<file path="src/rtl/step_counter_pkg.sv">
// Shared types and helpers for the step_counter3 button-driven 3-bit counter.
package step_counter_pkg;

  typedef logic [2:0] count_t;

  typedef enum logic {IDLE_REL, IDLE_PRS} db_state_e;

  // Clock cycles in a given number of milliseconds, never less than one.
  function automatic int unsigned cyc_of_ms(input int unsigned clk_hz, input int unsigned ms);
    int unsigned c;
    c = clk_hz / 1000 * ms;
    return (c == 0) ? 1 : c;
  endfunction

endpackage

</file>
<file path="src/rtl/key_debounce.sv">
// Synchronises one raw active-low button and debounces it into a one-cycle press pulse.
module key_debounce
  import step_counter_pkg::*;
#(
  parameter int unsigned DB_CYC = 4
) (
  input  logic clk,
  input  logic rst_n,
  input  logic key_n,
  output logic press_p
);

  localparam int unsigned CW = (DB_CYC > 1) ? $clog2(DB_CYC) : 1;

  logic [1:0]    sync_q;
  logic          key_s;
  db_state_e     state_q, state_d;
  logic [CW-1:0] cnt_q, cnt_d;
  logic          press_q, press_d;

  assign key_s   = sync_q[1];
  assign press_p = press_q;

  always_ff @(posedge clk or negedge rst_n) begin
    if (!rst_n) begin
      sync_q  <= 2'b11;
      state_q <= IDLE_REL;
      cnt_q   <= '0;
      press_q <= 1'b0;
    end else begin
      sync_q  <= {sync_q[0], key_n};
      state_q <= state_d;
      cnt_q   <= cnt_d;
      press_q <= press_d;
    end
  end

  // Counter only runs while the synchronised level disagrees with the debounced level.
  always_comb begin
    state_d = state_q;
    cnt_d   = '0;
    press_d = 1'b0;
    if (key_s != (state_q == IDLE_REL)) begin
      if (cnt_q == CW'(DB_CYC - 1)) begin
        unique case (state_q)
          IDLE_REL: begin
            state_d = IDLE_PRS;
            press_d = 1'b1;
          end
          IDLE_PRS: state_d = IDLE_REL;
        endcase
      end else begin
        cnt_d = cnt_q + 1'b1;
      end
    end
  end

endmodule

</file>
<file path="src/rtl/step_counter3.sv">
// Debounced up/down modulo-8 counter feeding Q2..Q0 of the 7-segment decoder.
// Optional auto-step prescaler enabled by defining STEP_AUTO_EN.
module step_counter3
  import step_counter_pkg::*;
#(
  parameter int unsigned CLK_HZ      = 50_000_000,
  parameter int unsigned DEBOUNCE_MS = 20,
  parameter int unsigned AUTO_HZ     = 1
) (
  input  logic clk,
  input  logic rst_n,
  input  logic key_up,
  input  logic key_dn,
  input  logic run,
  output logic Q0,
  output logic Q1,
  output logic Q2
);

  localparam int unsigned DB_CYC   = cyc_of_ms(CLK_HZ, DEBOUNCE_MS);
  localparam int unsigned AUTO_DIV = (AUTO_HZ == 0) ? 1 : AUTO_HZ;
  localparam int unsigned TICK_RAW = CLK_HZ / AUTO_DIV;
  localparam int unsigned TICK_CYC = (TICK_RAW == 0) ? 1 : TICK_RAW;

  logic   up_p, dn_p, tick;
  count_t count_q, count_d;

  key_debounce #(.DB_CYC(DB_CYC)) u_db_up (
    .clk    (clk),
    .rst_n  (rst_n),
    .key_n  (key_up),
    .press_p(up_p)
  );

  key_debounce #(.DB_CYC(DB_CYC)) u_db_dn (
    .clk    (clk),
    .rst_n  (rst_n),
    .key_n  (key_dn),
    .press_p(dn_p)
  );

`ifdef STEP_AUTO_EN
  localparam int unsigned PW = (TICK_CYC > 1) ? $clog2(TICK_CYC) : 1;

  logic [PW-1:0] presc_q;

  assign tick = run && (presc_q == PW'(TICK_CYC - 1));

  always_ff @(posedge clk or negedge rst_n) begin
    if (!rst_n) begin
      presc_q <= '0;
    end else if (!run || tick) begin
      presc_q <= '0;
    end else begin
      presc_q <= presc_q + 1'b1;
    end
  end
`else
  logic unused_cfg;

  assign tick       = 1'b0;
  assign unused_cfg = run ^ (TICK_CYC == 0);
`endif

  // Simultaneous up and down pulses cancel; a tick stacks with an up pulse.
  always_comb begin
    count_d = count_q + count_t'(up_p) - count_t'(dn_p) + count_t'(tick);
  end

  always_ff @(posedge clk or negedge rst_n) begin
    if (!rst_n) begin
      count_q <= '0;
    end else begin
      count_q <= count_d;
    end
  end

  assign Q0 = count_q[0];
  assign Q1 = count_q[1];
  assign Q2 = count_q[2];

endmodule

</file>
<file path="config.mk">
export PLATFORM = ihp-sg13g2
export DESIGN_NAME = step_counter3
export DESIGN_NICKNAME = d
export VERILOG_FILES = /design/src/rtl/step_counter_pkg.sv /design/src/rtl/key_debounce.sv /design/src/rtl/step_counter3.sv
export SDC_FILE = /design/constraint.sdc
export NUM_CORES = 1
export LEC_CHECK = 0
export BUFFER_PORTS_ARGS = -buffer_cell sg13g2_buf_2
export CAP_MARGIN = 20
export CORE_ASPECT_RATIO = 0.8
export CORE_MARGIN = 30
export CORE_UTILIZATION = 60
export DETAILED_ROUTE_END_ITERATION = 7
export PLACE_DENSITY_LB_ADDON = 0.2
export SYNTH_ARGS = -nofsm -noshare
export SYNTH_HDL_FRONTEND = slang
export SYNTH_HIERARCHICAL = 1
export SYNTH_SLANG_ARGS = --single-unit
</file>
<file path="constraint.sdc">
create_clock -name clk -period 1.43 [get_ports clk]
set_input_delay 0.286 -clock clk [delete_from_list [all_inputs] [get_ports clk]]
set_output_delay 0.286 -clock clk [all_outputs]
set_load 0.01 [all_outputs]
</file>
<file path="ihp-sg13g2_excerpts/config.mk">
# From ihp-sg13g2/config.mk (excerpt)
# A value set with ?= is a default, which the design's own settings replace.
export DONT_USE_CELLS += \
sg13g2_lgcp_1 \
sg13g2_sighold \
sg13g2_slgcp_1 \
sg13g2_dfrbp_2
export MIN_ROUTING_LAYER    ?= Metal2
export MAX_ROUTING_LAYER    ?= Metal5
</file>
<file path="ihp-sg13g2_excerpts/tech.lef">
# From ihp-sg13g2/lef/sg13g2_tech.lef (excerpt)
LAYER Metal1
  TYPE ROUTING ;
  DIRECTION HORIZONTAL ;
  PITCH 0.42 ;
  WIDTH 0.16 ;
END Metal1
LAYER Metal2
  TYPE ROUTING ;
  DIRECTION VERTICAL ;
  PITCH 0.48 ;
  WIDTH 0.20 ;
END Metal2
LAYER Metal3
  TYPE ROUTING ;
  DIRECTION HORIZONTAL ;
  PITCH 0.42 ;
  WIDTH 0.20 ;
END Metal3
LAYER Metal4
  TYPE ROUTING ;
  DIRECTION VERTICAL ;
  PITCH 0.48 ;
  WIDTH 0.20 ;
END Metal4
LAYER Metal5
  TYPE ROUTING ;
  DIRECTION HORIZONTAL ;
  PITCH 0.42 ;
  WIDTH 0.20 ;
END Metal5
# From ihp-sg13g2/lef/sg13g2_stdcell.lef (excerpt)
SITE CoreSite
  CLASS CORE ;
  SIZE 0.48 BY 3.78 ;
END CoreSite
</file>
<file path="ihp-sg13g2_excerpts/setRC.tcl">
# From ihp-sg13g2/setRC.tcl (excerpt)
# Resistance in kohm and capacitance in pF, per um of wire. Final timing uses extracted values instead.
set_layer_rc -layer Metal2 -resistance 2.53519E-03 -capacitance 1.69121E-04
set_layer_rc -layer Metal3 -resistance 1.54329E-03 -capacitance 1.82832E-04
set_layer_rc -layer Metal4 -resistance 6.31424E-04 -capacitance 1.66454E-04
set_layer_rc -layer Metal5 -resistance 6.84051E-04 -capacitance 8.57431E-05
set_wire_rc -signal -resistance 2.07259E-03 -capacitance 1.73072E-04
set_wire_rc -clock -resistance 2.48603E-03 -capacitance 1.44812E-04
</file>
<file path="ihp-sg13g2_excerpts/cells.lib">
/* Parts of the Liberty data used for synthesis and timing (excerpt, values as in the source).
   Cells: for some kinds of gate, the type with the most instances after synthesis (run 1). It also
   covers part of the worst setup path after layout (run 1). Some of that path's arcs have their
   delay table, in full. The other tables are samples, cut to their first index points. Other cells,
   attributes and tables are omitted. */
/* ihp-sg13g2/lib/sg13g2_stdcell_typ_1p20V_25C.lib */
library (sg13g2_stdcell_typ_1p20V_25C) {
  delay_model : table_lookup;
  capacitive_load_unit (1,pf);
  leakage_power_unit : "1pW";
  time_unit : "1ns";
  voltage_unit : "1V";
  input_threshold_pct_fall : 50;
  input_threshold_pct_rise : 50;
  nom_temperature : 25;
  nom_voltage : 1.2;
  output_threshold_pct_fall : 50;
  output_threshold_pct_rise : 50;
  slew_lower_threshold_pct_fall : 20;
  slew_lower_threshold_pct_rise : 20;
  slew_upper_threshold_pct_fall : 80;
  slew_upper_threshold_pct_rise : 80;
  operating_conditions (sg13g2_stdcell_typ_1p20V_25C) {
    process : 1;
    temperature : 25;
    voltage : 1.2;
  }
  lu_table_template (TIMING_DELAY_7x7ds1) {
    variable_1 : input_net_transition;
    variable_2 : total_output_net_capacitance;
  }
  power_lut_template (passive_POWER_7x1ds1) {
    variable_1 : input_transition_time;
  }
  cell (sg13g2_dfrbpq_1) {
    area : 48.9888;
    cell_leakage_power : 510.516;
    pin (Q) {
      direction : "output";
      function : "IQ";
      timing () {
        related_pin : "CLK";
        timing_sense : non_unate;
        timing_type : rising_edge;
        cell_rise (TIMING_DELAY_7x7ds1) {
          index_1 ("0.0186, 0.0966, 0.174, 0.3294, 0.6408, 1.263, 2.5074");
          index_2 ("0.001, 0.0234, 0.039, 0.0648, 0.108, 0.18, 0.3");
          values ( \
            "0.156312, 0.221556, 0.264872, 0.336742, 0.456284, 0.655461, 0.98727", \
            "0.193883, 0.259702, 0.303134, 0.374646, 0.494267, 0.693571, 1.02603", \
            "0.219552, 0.28525, 0.328671, 0.400172, 0.519756, 0.718981, 1.05283", \
            "0.258003, 0.323679, 0.367198, 0.438686, 0.558207, 0.75734, 1.0894", \
            "0.313349, 0.378983, 0.422406, 0.494019, 0.613563, 0.812697, 1.14462", \
            "0.389671, 0.455303, 0.498808, 0.570266, 0.689911, 0.889149, 1.22102", \
            "0.492522, 0.55849, 0.601935, 0.673454, 0.793027, 0.992345, 1.32417" \
          );
        }
      }
    }
    pin (CLK) {
      direction : "input";
      capacitance : 0.00276968;
      internal_power () {
        rise_power (passive_POWER_7x1ds1) {
          index_1 ("0.0186, 0.0966");
          values ( \
            "0.0110468, 0.0106605" \
          );
        }
      }
    }
    pin (D) {
      direction : "input";
      capacitance : 0.00141962;
    }
    pin (RESET_B) {
      direction : "input";
      capacitance : 0.00508666;
    }
    ff (IQ,IQN) {
      clear : "RESET_B'";
      clocked_on : "CLK";
      next_state : "D";
    }
  }
  cell (sg13g2_inv_1) {
    area : 5.4432;
    cell_leakage_power : 63.0032;
    pin (Y) {
      direction : "output";
      function : "!(A)";
    }
    pin (A) {
      direction : "input";
      capacitance : 0.00286745;
    }
  }
  cell (sg13g2_nand2_1) {
    area : 7.2576;
    cell_leakage_power : 81.2456;
    pin (Y) {
      direction : "output";
      function : "!(A*B)";
    }
    pin (A) {
      direction : "input";
      capacitance : 0.00288593;
    }
    pin (B) {
      direction : "input";
      capacitance : 0.00297812;
    }
  }
  cell (sg13g2_nand4_1) {
    area : 10.8864;
    pin (Y) {
      direction : "output";
      function : "!(A*B*C*D)";
      timing () {
        related_pin : "C";
        timing_sense : negative_unate;
        timing_type : combinational;
        cell_fall (TIMING_DELAY_7x7ds1) {
          index_1 ("0.0186, 0.0966, 0.174, 0.3294, 0.6408, 1.263, 2.5074");
          index_2 ("0.001, 0.0234, 0.039, 0.0648, 0.108, 0.18, 0.3");
          values ( \
            "0.0791897, 0.257114, 0.379621, 0.581898, 0.920276, 1.48483, 2.42468", \
            "0.10484, 0.287102, 0.410026, 0.612881, 0.951772, 1.51633, 2.45636", \
            "0.122763, 0.31317, 0.436788, 0.639716, 0.978718, 1.5433, 2.48382", \
            "0.149237, 0.359991, 0.487556, 0.692292, 1.03187, 1.59691, 2.53813", \
            "0.184844, 0.43981, 0.57861, 0.793643, 1.13878, 1.70466, 2.64554", \
            "0.231357, 0.56474, 0.728882, 0.968928, 1.3381, 1.91894, 2.86522", \
            "0.305536, 0.750595, 0.96008, 1.24848, 1.67121, 2.30329, 3.28792" \
          );
        }
      }
    }
    pin (A) {
      direction : "input";
      capacitance : 0.00287103;
    }
    pin (B) {
      direction : "input";
      capacitance : 0.00301034;
    }
    pin (C) {
      direction : "input";
      capacitance : 0.00302907;
    }
    pin (D) {
      direction : "input";
      capacitance : 0.00299934;
    }
  }
  cell (sg13g2_nor2_1) {
    area : 7.2576;
    cell_leakage_power : 82.9235;
    pin (Y) {
      direction : "output";
      function : "!(A+B)";
    }
    pin (A) {
      direction : "input";
      capacitance : 0.00304068;
    }
    pin (B) {
      direction : "input";
      capacitance : 0.00291906;
    }
  }
  cell (sg13g2_or3_1) {
    area : 12.7008;
    pin (X) {
      direction : "output";
      function : "(A+B+C)";
      timing () {
        related_pin : "C";
        timing_sense : positive_unate;
        timing_type : combinational;
        cell_fall (TIMING_DELAY_7x7ds1) {
          index_1 ("0.0186, 0.0966, 0.174, 0.3294, 0.6408, 1.263, 2.5074");
          index_2 ("0.001, 0.0234, 0.039, 0.0648, 0.108, 0.18, 0.3");
          values ( \
            "0.11264, 0.18736, 0.225768, 0.284654, 0.381402, 0.541525, 0.807811", \
            "0.141305, 0.216676, 0.254781, 0.314059, 0.410709, 0.570823, 0.837259", \
            "0.164365, 0.241043, 0.27962, 0.339115, 0.436031, 0.596188, 0.862563", \
            "0.199386, 0.278259, 0.316905, 0.37684, 0.474305, 0.634851, 0.901166", \
            "0.247848, 0.333104, 0.372336, 0.432446, 0.529649, 0.690653, 0.957826", \
            "0.310212, 0.407046, 0.448191, 0.509213, 0.606431, 0.766258, 1.0334", \
            "0.393843, 0.510343, 0.555991, 0.619816, 0.718433, 0.879112, 1.14576" \
          );
        }
      }
    }
    pin (A) {
      direction : "input";
      capacitance : 0.00259423;
    }
    pin (B) {
      direction : "input";
      capacitance : 0.00252763;
    }
    pin (C) {
      direction : "input";
      capacitance : 0.00240308;
    }
  }
  cell (sg13g2_xnor2_1) {
    area : 14.5152;
    cell_leakage_power : 194.767;
    pin (Y) {
      direction : "output";
      function : "!(A^B)";
    }
    pin (A) {
      direction : "input";
      capacitance : 0.00562179;
    }
    pin (B) {
      direction : "input";
      capacitance : 0.00508831;
    }
  }
}
</file>
# After elaboration in Yosys (flattened, before gate mapping)
# Cells that the tools add are included.
[totals]
regBits = 51
input_bits = 5
out_inout_bits = 3
elab_cells = 33
[classes]
n_addsub = 4
n_eq_ne = 4
n_mux = 12
n_bitwise = 2
reduce_logical = 2
[ops]
columns = ["cell", "count"]
rows = [
  ["$mux 20", 4],
  ["$add 20x1->20 const B", 2],
  ["$eq 20x20->1 const B", 2],
  ["$mux 1", 6],
  ["$pmux 1 s2", 2],
  ["$reduce_and 2->1", 2],
  ["$add 3x1->3", 1],
  ["$sub 3x1->3", 1],
  ["$ne 1x1->1", 2],
  ["$not 1->1", 2],
]

# Depth between registers and ports, before layout
# Gate-level depths: netlist (run 1).
[depth]
depth_word = 3
mapped_depth = 6
mapped_depth_nobuf = 4

# Hierarchy
# Netlist (run 1), hierarchy kept.
[by_module_without_submodules]
columns = ["mod", "n_inst", "cells_per_inst", "area_per_inst_um2", "seq_area_each_um2"]
rows = [
  ["key_debounce", 2, 116, 2077.5, 1175.7],
  ["step_counter3", 1, 13, 268.5, 147.0],
]

# Least setup slack after synthesis (run 1)
# No wires, ideal clock.
[synth_timing]
path_kind = "reg-to-reg"
start = "register u_db_dn.cnt_q[6]"
end = "register u_db_dn.cnt_q[19]"
setup_ps = 125
arrival_ps = 966
required_time_ps = 1305
slack_ps = 339
path_stages_with_launch = 6
path_buffers = 1
period_less_slack_ps = 1091
cell_sequence = "dfrbpq_1 > nand4_1 > or4_1 > buf_4 > or3_1 > a21oi_1"
[synth_between]
elab_chain_len = 3
word_cells_on_any_way = 4
classes_between = "add/sub: 1; eq/ne: 1; mux: 2"
[synth_lines]
columns = ["element", "line", "text"]
rows = [
  ["from (decl)", "key_debounce.sv:18", "logic [CW-1:0] cnt_q, cnt_d;"],
  ["from (signal assigned)", "key_debounce.sv:33", "cnt_q <= cnt_d;"],
  ["$add 20x1->20 or $eq 20x20->1 (tied branches)", "key_debounce.sv:53, key_debounce.sv:44", ""],
  ["$mux 20 (*)", "key_debounce.sv:44", "if (cnt_q == CW'(DB_CYC - 1)) begin"],
  ["$mux 20 (*)", "key_debounce.sv:43", "if (key_s != (state_q == IDLE_REL)) begin"],
  ["via u_db_dn.cnt_d[19]", "key_debounce.sv:18", ""],
]
# Mark *: on every way through the listed nets, which the timed path passes. The rest lies on a longest branch.
# A chain may end at the register's enable or synchronous reset.

# Worst setup path in the final report (run 1)
# Same ends and word-level chain as after synthesis.

# Cells and area after synthesis (run 1), for the excerpt's cell types
[synth_cells_by_type]
columns = ["cell_type", "count", "area_um2"]
rows = [
  ["dfrbpq_1", 51, 2498.4],
  ["nor2_1", 40, 290.3],
  ["xnor2_1", 26, 377.4],
  ["nand2_1", 18, 130.6],
  ["inv_1", 18, 98.0],
  ["nand4_1", 10, 108.9],
  ["or3_1", 4, 50.8],
  ["other types (17)", 78, 869.1],
  ["all cells", 245, 4423.5],
]

# Cell delays on the worst setup path of the routed design (run 1)
# Loads are pin plus wire capacitance. Wire resistance can move a delay away from a plain table lookup.
[layout_path_start]
path_kind = "reg-to-reg"
launch_clock_arrival_ns = 0.2327
[layout_arcs]
columns = ["cell_type", "pins", "edge_in_out", "input_wire_delay_ns", "input_transition_ns", "fanout", "load_pF", "cell_delay_ns", "out_arrival_ns"]
rows = [
  ["dfrbpq_1", "CLK->Q", "rise->rise", 0.0000, 0.0491, 4, 0.0210, 0.2291, 0.4618],
  ["nand4_1", "C->Y", "rise->fall", 0.0005, 0.0924, 6, 0.0301, 0.3376, 0.7999],
  ["or4_1", "B->X", "fall->fall", 0.0005, 0.3494, 6, 0.0275, 0.3631, 1.1636],
  ["or3_1", "C->X", "fall->fall", 0.0002, 0.1190, 1, 0.0041, 0.1584, 1.3222],
  ["a21oi_1", "A2->Y", "fall->rise", 0.0000, 0.0380, 1, 0.0032, 0.0749, 1.3971],
]
[layout_path_end]
arrival_ns = 1.3972
required_time_ns = 1.5388
slack_ns = 0.1417

==> results.sh, run 1 <==
export IMPL_grt_pass1_vias=1714
export IMPL_nWellTaps=0
export IMPL_total_power_mw=2.55
export IMPL_clkTransAtPathRegs_ns=0.05
export IMPL_finalCritPeriodShare=0.901
export IMPL_rrSetupSlack_ns=0.14
export IMPL_hold_viol_final=0
export IMPL_clockBufferDepth=2
export IMPL_place_congestion=0.461
export IMPL_rr_worst_depth=4
export IMPL_routed_via_count=1681
export IMPL_layout_drive_gt1_share=0.0727
export IMPL_dp_cells=261
export IMPL_cts_sinks=51
export IMPL_critical_path_top_delay_family="simple AND/OR/NAND/NOR gates"
export IMPL_cts_setup_buffers=0
export IMPL_finalSetupTns_ns=0
export IMPL_antenna_cells=0
export IMPL_ys_ff_latch=51
export IMPL_core_rowCount=20
export IMPL_routed_wl_um=5810
export IMPL_synthToLayoutAreaGrowth_pct=6.15
export IMPL_critical_path_class="flop to flop"
export IMPL_vdd_drop_max_mv=3.64
export IMPL_synth_xor_area_share=0.108
export IMPL_syn_num_nets=250
export IMPL_yosys_area_share_simple=0.224
export IMPL_hold_buffers=0
export IMPL_clock_skew_ns=0.00793
export IMPL_wl_per_cell_um=21.1
export IMPL_period_needed_ns=1.29
export IMPL_endpoint_kind="flop"
export IMPL_synth_compound_area_share=0.0426
export IMPL_cp_num_buf_inv=0
export IMPL_post_route_util=0.650
export IMPL_r2r_start="u_db_dn/cnt_q[6]$_DFF_PN0_"
export IMPL_nets=277
export IMPL_ys_types=24
export IMPL_crit_slowest_cell="or4_1"
export IMPL_pwr_density_cell_mw_per_mm2=543
export IMPL_cp_arrival_ns=1.40
export IMPL_crit_path_max_fanout=6
export IMPL_crit_path_cell_trace="nand4_1 -> or4_1 -> or3_1 -> a21oi_1"
export IMPL_max_stage_delay_ns=0.36
export IMPL_fp_dieW_um=156
export IMPL_synth_comb_area_leader="simple AND/OR/NAND/NOR gates"
export IMPL_synthCells=245
export IMPL_ant_nets=0
export IMPL_cap_viol_max_count=0
export IMPL_status="completed"
export IMPL_instances_no_fill=275
export IMPL_grt_max_degree=9
export IMPL_io_buffer_count=6
export IMPL_grt_usage=0.0397
export IMPL_die_h_um=137
export IMPL_netlist_area_mm2=0.00442
export IMPL_core_mm2=0.00722
export IMPL_cts_resized=0
export IMPL_hp_start="key_up"
export IMPL_worst_pin_slew_ns=0.362
export IMPL_vias_per_cell=6.11
export IMPL_slew_violations=0
export IMPL_reg2reg_to="u_db_dn/cnt_q[19]$_DFF_PN0_"
export IMPL_die_area_mm2=0.0213
export IMPL_syn_avg_cell_area_um2=18.1
export IMPL_dr_pass1_iters=4
export IMPL_num_io_pins=8
export IMPL_drv_fanout=0
export IMPL_worstHoldPathCells=2
export IMPL_final_common_cell="dfrbpq_1"
export IMPL_cts_root_buf="buf_4"
export IMPL_ctsHtreeMaxLevel=3
export IMPL_yosysSeqAreaShare=0.565
export IMPL_rsz0062_at_grt="no"
export IMPL_fmax_mhz=776
export IMPL_hold_path_class="primary input to flop"
export IMPL_start_util=0.613
export IMPL_p_leak_nw=178
export IMPL_synthMuxAreaShare=0.0205
export IMPL_hold_end="u_db_up/sync_q[0]$_DFF_PN1_"
export IMPL_antenna_found_initial=0
export IMPL_cts_tree="done"
export IMPL_route_detailed_drc=0
export IMPL_clk_latency_ns=0.23
export IMPL_drt_iter0_drc=63
export IMPL_cts_buffers=9
export IMPL_hpwl_um=4290
export IMPL_required_ns=1.54
export IMPL_relSlewSlack=0.856
export IMPL_most_common_layout_cells="51 x dfrbpq_1, 40 x nor2_1, 26 x xnor2_1, 23 x inv_1, 18 x nand2_1"
export IMPL_grt_pass1_wl_um=9700
export IMPL_gr_total_overflow=0
export IMPL_setup_viol=0
export IMPL_n_fill_cell=347
export IMPL_hold_ws_ns=0.154
export IMPL_yosys_warnings=5
export IMPL_start_kind="flop"
==> flip-flops by register name, summed over array words and instances (netlist names) <==
signal           cells
u_db_dn/press_p      1
u_db_up/press_p      1
u_db_dn/sync_q       2
u_db_up/cnt_q       20
u_db_dn/state_q      1
count_q              3
u_db_up/state_q      1
u_db_up/sync_q       2
u_db_dn/cnt_q       20
==> worst max path at each step <==
stage                                    start                          end  depth (start not counted)
floorplan           u_db_dn/cnt_q[6]$_DFF_PN0_  u_db_dn/cnt_q[19]$_DFF_PN0_                          5
global placement    u_db_up/cnt_q[6]$_DFF_PN0_  u_db_up/cnt_q[13]$_DFF_PN0_                          4
detailed placement  u_db_dn/cnt_q[6]$_DFF_PN0_  u_db_dn/cnt_q[19]$_DFF_PN0_                          4
CTS                 u_db_dn/cnt_q[6]$_DFF_PN0_  u_db_dn/cnt_q[15]$_DFF_PN0_                          4
global route        u_db_dn/cnt_q[6]$_DFF_PN0_  u_db_dn/cnt_q[15]$_DFF_PN0_                          4
finish              u_db_dn/cnt_q[6]$_DFF_PN0_  u_db_dn/cnt_q[19]$_DFF_PN0_                          4
==> cell usage after synthesis <==
cell type | instances | area [µm²]
and4_1 | 4 | 58.1
buf_4 | 2 | 29.0
or4_1 | 2 | 29.0
or3_1 | 4 | 50.8
nor2b_1 | 4 | 36.3
dfrbpq_1 | 51 | 2500
nor2_1 | 40 | 290
buf_2 | 2 | 18.1
inv_1 | 18 | 98.0
nand4_1 | 10 | 109
a21o_1 | 4 | 50.8
nor3_1 | 10 | 90.7
a21oi_1 | 8 | 72.6
buf_1 | 4 | 29.0
nand3_1 | 6 | 54.4
a22oi_1 | 1 | 10.8
xor2_1 | 7 | 102
xnor2_1 | 26 | 377
o21ai_1 | 6 | 54.4
nor4_1 | 10 | 109
nor2b_2 | 2 | 25.4
mux2_1 | 5 | 90.7
and2_1 | 1 | 9.07
nand2_1 | 18 | 131
==> per-stage QoR <==
stage / area, µm² / worst slack, ns
2_1_floorplan: 4420 / 0.339
3_3_place_gp: 4540 / 0.223
3_5_place_dp: 4540 / 0.170
4_1_cts: 4700 / 0.148
5_1_grt: 4700 / 0.0473
6_report: 4700 / 0.142
==> report_power, final <==
part | total (mW) | internal (mW) | switching (mW)
Combinational | 0.0528 | 0.0174 | 0.0354
Sequential | 1.95 | 1.94 | 0.0128
Clock | 0.548 | 0.242 | 0.305
==> cell families after synthesis <==
| logic type | count (synthesis) |
|---|---|
| mux | 5 |
| buf+inv | 26 |
| flops | 51 |
| simple gates | 111 |
| xor+xnor | 33 |
| compound gates | 19 |
==> layout make-up <==
type | count | area [µm²] | share of cell area
sequential | 51 | 2500 | 0.532
multi-input combinational | 168 | 1750 | 0.373
timing repair buffer | 24 | 191 | 0.0406
clock buffer | 9 | 131 | 0.0278
inverter | 18 | 98.0 | 0.0209
clock inverter | 5 | 27.2 | 0.00580
==> per-layer routing <==
| metal | track usage | share of wire | vias up | wire length, µm |
|---|---|---|---|---|
| Metal2 | 0.0877 | 0.51 | 742 | 2940 |
| Metal4 | 0 | 0.012 | 0 | 68 |
| Metal5 | 0 | 0 | - | 0 |
| Metal1 | - | - | 921 | - |
| Metal3 | 0.0723 | 0.48 | 18 | 2800 |
Note: power is estimated with default switching activity, not from simulation.
==> inputs of run 2 (changes only) <==
- CORE_UTILIZATION: 60 -> 62
- CTS_BUF_LIST: default -> sg13g2_buf_4 sg13g2_buf_8
==> results.sh, run 2 (synthesis results as in run 1) <==
export IMPL_finalSetupTns_ns=0
export IMPL_cap_viol_max_count=0
export IMPL_p_leak_nw=145
export IMPL_endpoint_kind="flop"
export IMPL_vias_per_cell=6.07
export IMPL_cts_resized=0
export IMPL_worst_pin_slew_ns=0.312
export IMPL_pwr_density_cell_mw_per_mm2=541
export IMPL_grt_pass1_wl_um=9690
export IMPL_cts_sinks=51
export IMPL_clkTransAtPathRegs_ns=0.05
export IMPL_hold_path_class="primary input to flop"
export IMPL_ctsHtreeMaxLevel=3
export IMPL_start_util=0.655
export IMPL_metal4_usage=0
export IMPL_dpl_cell_area_mm2=0.00455
export IMPL_wl_per_cell_um=21.1
export IMPL_nets=277
export IMPL_gr_total_overflow=0
export IMPL_reg_top3="u_db_dn/cnt_q: 20 flops, u_db_up/cnt_q: 20 flops, count_q: 3 flops"
export IMPL_synthToLayoutAreaGrowth_pct=6.44
export IMPL_clock_skew_ns=0.00340
export IMPL_cts_tree="done"
export IMPL_die_h_um=136
export IMPL_core_rowCount=19
export IMPL_clockBufferDepth=2
export IMPL_grt_use_metal3=0.0678
export IMPL_period_needed_ns=1.28
export IMPL_ant_nets=0
export IMPL_status="completed"
export IMPL_routed_wl_um=5800
export IMPL_required_ns=1.54
export IMPL_grt_max_degree=9
export IMPL_routed_via_count=1669
export IMPL_use_metal2=0.0993
export IMPL_grt_busiest_layer="Metal2"
export IMPL_cts_root_buf="buf_4"
export IMPL_die_area_mm2=0.0209
export IMPL_layout_drive_gt1_share=0.0691
export IMPL_dr_pass1_iters=4
export IMPL_grt_usage=0.0408
export IMPL_grt_pass1_vias=1722
export IMPL_drv_fanout=0
export IMPL_route_detailed_drc=0
export IMPL_total_power_mw=2.55
export IMPL_finalCritPeriodShare=0.893
export IMPL_drt_iter0_drc=61
export IMPL_core_mm2=0.00676
export IMPL_hold_viol_final=0
export IMPL_critical_path_class="flop to flop"
export IMPL_rrSetupSlack_ns=0.15
export IMPL_nWellTaps=0
export IMPL_cts_buffers=9
export IMPL_antenna_cells=0
export IMPL_hpwl_um=4290
export IMPL_cts_setup_buffers=0
export IMPL_fmax_mhz=783
export IMPL_fp_dieW_um=154
export IMPL_hold_buffers=0
export IMPL_slew_violations=0
export IMPL_crit_path_max_fanout=8
export IMPL_final_common_cell="dfrbpq_1"
export IMPL_antenna_found_initial=0
export IMPL_most_common_layout_cells="51 x dfrbpq_1, 40 x nor2_1, 26 x xnor2_1, 23 x inv_1, 18 x nand2_1"
export IMPL_vdd_drop_max_mv=4.31
export IMPL_clk_latency_ns=0.23
export IMPL_fin_area_mm2=0.00471
export IMPL_io_buffer_count=6
export IMPL_place_congestion=0.474
export IMPL_rsz0062_at_grt="no"
export IMPL_post_route_util=0.697
export IMPL_cp_arrival_ns=1.38
export IMPL_instances_no_fill=275
export IMPL_start_kind="flop"
export IMPL_setup_viol=0
export IMPL_num_io_pins=8
export IMPL_relSlewSlack=0.876
export IMPL_dp_cells=261
[run 2: cell count changes in the layout (fill, tap and decap cells not counted)]
cell and delta:
buf_2 -2, buf_8 +1, buf_1 +1
[run 2: power breakdown]
part | internal [mW] | total, mW | switching (mW)
logic | 0.0190 | 0.0541 | 0.0351
clock network | 0.242 | 0.541 | 0.298
registers | 1.94 | 1.95 | 0.0121
total | 2.20 | 2.55 | 0.345
[run 2: final timing paths]
path	cells past startpoint	endpoint	start
worst max-delay path	6	u_db_dn/cnt_q[18]$_DFF_PN0_	u_db_dn/cnt_q[0]$_DFF_PN0_
worst min-delay path	2	u_db_up/sync_q[0]$_DFF_PN1_	key_up
worst max register to register	6	u_db_dn/cnt_q[18]$_DFF_PN0_	u_db_dn/cnt_q[0]$_DFF_PN0_
worst min register to register	0	u_db_dn/sync_q[1]$_DFF_PN1_	u_db_dn/sync_q[0]$_DFF_PN1_
max in group asynchronous	3	u_db_dn/cnt_q[13]$_DFF_PN0_	rst_n
min in group asynchronous	1	u_db_up/cnt_q[2]$_DFF_PN0_	rst_n
[run 2: metal layers]
metal	up-vias	routed length (µm)
Metal2	734	3120
Metal1	920	-
Metal4	0	50
Metal3	15	2630
Metal5	-	0
[run 2: cell type report]
cell class / count / area, µm²
fillers: 325 / 2050
flip-flops and latches: 51 / 2500
clock buffers: 9 / 131
clock inverters: 5 / 27.2
multi-input cells: 168 / 1750
repair buffers: 24 / 203
inverters: 18 / 98.0
[run 2: through the flow]
step	setup WS (ns)	hold slack [ns]
2_1_floorplan	0.339	0.184
3_3_place_gp	0.208	0.185
3_5_place_dp	0.183	0.184
4_1_cts	0.162	0.142
5_1_grt	0.0573	0.124
6_report	0.153	0.156
[run 2: critical path, cell delays in order (launching register included)]
cell and delay [ns]:
dfrbpq_1 0.24, nand4_1 0.10, buf_1 0.16, buf_1 0.12
nor4_1 0.20, a21o_1 0.26, a21oi_1 0.08
==> inputs of run 3 (changes only) <==
- CORE_MARGIN: 30 -> 25
- PLACE_DENSITY: default -> 0.83
- PLACE_DENSITY_LB_ADDON: 0.2 -> default
- SETUP_SLACK_MARGIN: default -> 0.3
==> results.sh, run 3 (synthesis results as in run 1) <==
export IMPL_die_h_um=126
export IMPL_cp_arrival_ns=1.31
export IMPL_clockBufferDepth=2
export IMPL_grt_pass1_vias=1833
export IMPL_dp_cells=260
export IMPL_place_congestion=0.442
export IMPL_reg_top3="u_db_dn/cnt_q: 20 flops, u_db_up/cnt_q: 20 flops, count_q: 3 flops"
export IMPL_routed_via_count=1831
export IMPL_cap_viol_max_count=0
export IMPL_cts_sinks=51
export IMPL_endpoint_kind="flop"
export IMPL_nets=303
export IMPL_hold_viol_final=0
export IMPL_required_ns=1.54
export IMPL_pwr_density_cell_mw_per_mm2=508
export IMPL_drv_fanout=0
export IMPL_layout_drive_gt1_share=0.166
export IMPL_crit_path_max_fanout=6
export IMPL_finalSetupTns_ns=0
export IMPL_finalCritPeriodShare=0.839
export IMPL_setup_slack_ns=0.230
export IMPL_slew_violations=0
export IMPL_p_sw_uw=342
export IMPL_register_area_mm2=0.00252
export IMPL_critical_path_class="flop to flop"
export IMPL_cts_buffers=9
export IMPL_antenna_cells=0
export IMPL_relSlewSlack=0.862
export IMPL_multi_input_area_mm2=0.00184
export IMPL_cts_root_buf="buf_4"
export IMPL_grt_max_degree=9
export IMPL_clk_latency_ns=0.23
export IMPL_dpl_cell_area_mm2=0.00455
export IMPL_clock_power_share=0.209
export IMPL_routed_wl_um=6450
export IMPL_route_detailed_drc=0
export IMPL_hold_path_class="primary input to flop"
export IMPL_post_route_util=0.747
export IMPL_n_fill_cell=262
export IMPL_nWellTaps=0
export IMPL_period_needed_ns=1.20
export IMPL_cts_tree="done"
export IMPL_hpwl_um=4170
export IMPL_drt_iter0_drc=94
export IMPL_io_buffer_count=6
export IMPL_num_io_pins=8
export IMPL_p_int_mw=2.21
export IMPL_dr_pass1_iters=4
export IMPL_start_util=0.658
export IMPL_ant_nets=0
export IMPL_status="completed"
export IMPL_share_comb_of_total_power=0.026
export IMPL_gr_total_overflow=0
export IMPL_core_mm2=0.00672
export IMPL_vias_per_cell=6.08
export IMPL_hold_buffers=0
export IMPL_ctsHtreeMaxLevel=3
export IMPL_grt_usage=0.0492
export IMPL_wl_per_cell_um=21.4
export IMPL_worst_pin_slew_ns=0.347
export IMPL_vdd_drop_max_mv=4.12
export IMPL_clkTransAtPathRegs_ns=0.05
export IMPL_most_common_layout_cells="40 x nor2_1, 38 x dfrbpq_1, 35 x buf_1, 26 x xnor2_1, 23 x inv_1"
export IMPL_clock_skew_ns=0.00568
export IMPL_die_area_mm2=0.0181
export IMPL_dp_slack_ns=0.222
export IMPL_grt_pass1_wl_um=10500
export IMPL_total_power_mw=2.55
export IMPL_p_sw_frac=0.134
export IMPL_p_leak_nw=135
export IMPL_fp_dieW_um=144
export IMPL_setup_viol=0
export IMPL_hold_ws_ns=0.163
export IMPL_fin_area_mm2=0.00502
export IMPL_start_kind="flop"
export IMPL_synthToLayoutAreaGrowth_pct=13.6
export IMPL_core_rowCount=19
export IMPL_instances_no_fill=301
export IMPL_final_common_cell="nor2_1"
export IMPL_rsz0062_at_grt="yes"
export IMPL_antenna_found_initial=0
export IMPL_seq_power_share=0.765
export IMPL_fmax_mhz=833
==> run 3: metal layers <==
| metal | GRT usage | up-vias | wire length, µm |
|---|---|---|---|
| Metal3 | 0.0796 | 47 | 2890 |
| Metal1 | - | 977 | - |
| Metal4 | 0 | 0 | 231 |
| Metal2 | 0.122 | 807 | 3330 |
| Metal5 | 0 | - | 0 |
==> run 3: repair_timing <==
action,4_1_cts,5_1_grt
pin swaps,4,12
gates resized for setup,16,13
setup buffers,8,19
setup endpoints to repair,22,27
==> run 3: area by class of cell <==
cell class	instances	area share
clock buffers	9	0.0260
multi-input cells	168	0.367
inverters	18	0.0195
clock inverters	5	0.00542
flip-flops and latches	51	0.502
repair buffers	50	0.0805
==> run 3: path summary, 6_finish.rpt <==
kind / startpoint / endpoint / slack (ns) / depth (start not counted)
worst min register to register: u_db_dn/sync_q[0]$_DFF_PN1_ / u_db_dn/sync_q[1]$_DFF_PN1_ / 0.20 / 0
worst max register to register: u_db_dn/cnt_q[4]$_DFF_PN0_ / u_db_dn/cnt_q[16]$_DFF_PN0_ / 0.23 / 6
worst max-delay path: u_db_dn/cnt_q[4]$_DFF_PN0_ / u_db_dn/cnt_q[16]$_DFF_PN0_ / 0.23 / 6
worst min-delay path: key_up / u_db_up/sync_q[0]$_DFF_PN1_ / 0.16 / 2
max in group asynchronous: rst_n / u_db_up/cnt_q[16]$_DFF_PN0_ / 0.73 / 3
min in group asynchronous: rst_n / u_db_dn/cnt_q[0]$_DFF_PN0_ / 0.31 / 1
==> run 3: critical path, stage by stage (launching register included) <==
cell and delay, ns:
dfrbpq_2 0.21, nand4_1 0.17, buf_2 0.15, or4_1 0.30
buf_1 0.11, xnor2_1 0.09, nor2_1 0.05
==> run 3: power groups by stage <==
| stage | logic (mW) | clock network (mW) | registers [mW] |
|---|---|---|---|
| floorplan | 0.0220 | 0 | 1.98 |
| global placement | 0.0537 | 0 | 1.98 |
| detailed placement | 0.0545 | 0 | 1.98 |
| CTS | 0.0555 | 0.550 | 1.95 |
| global route | 0.0728 | 0.603 | 1.95 |
| finish | 0.0652 | 0.534 | 1.95 |
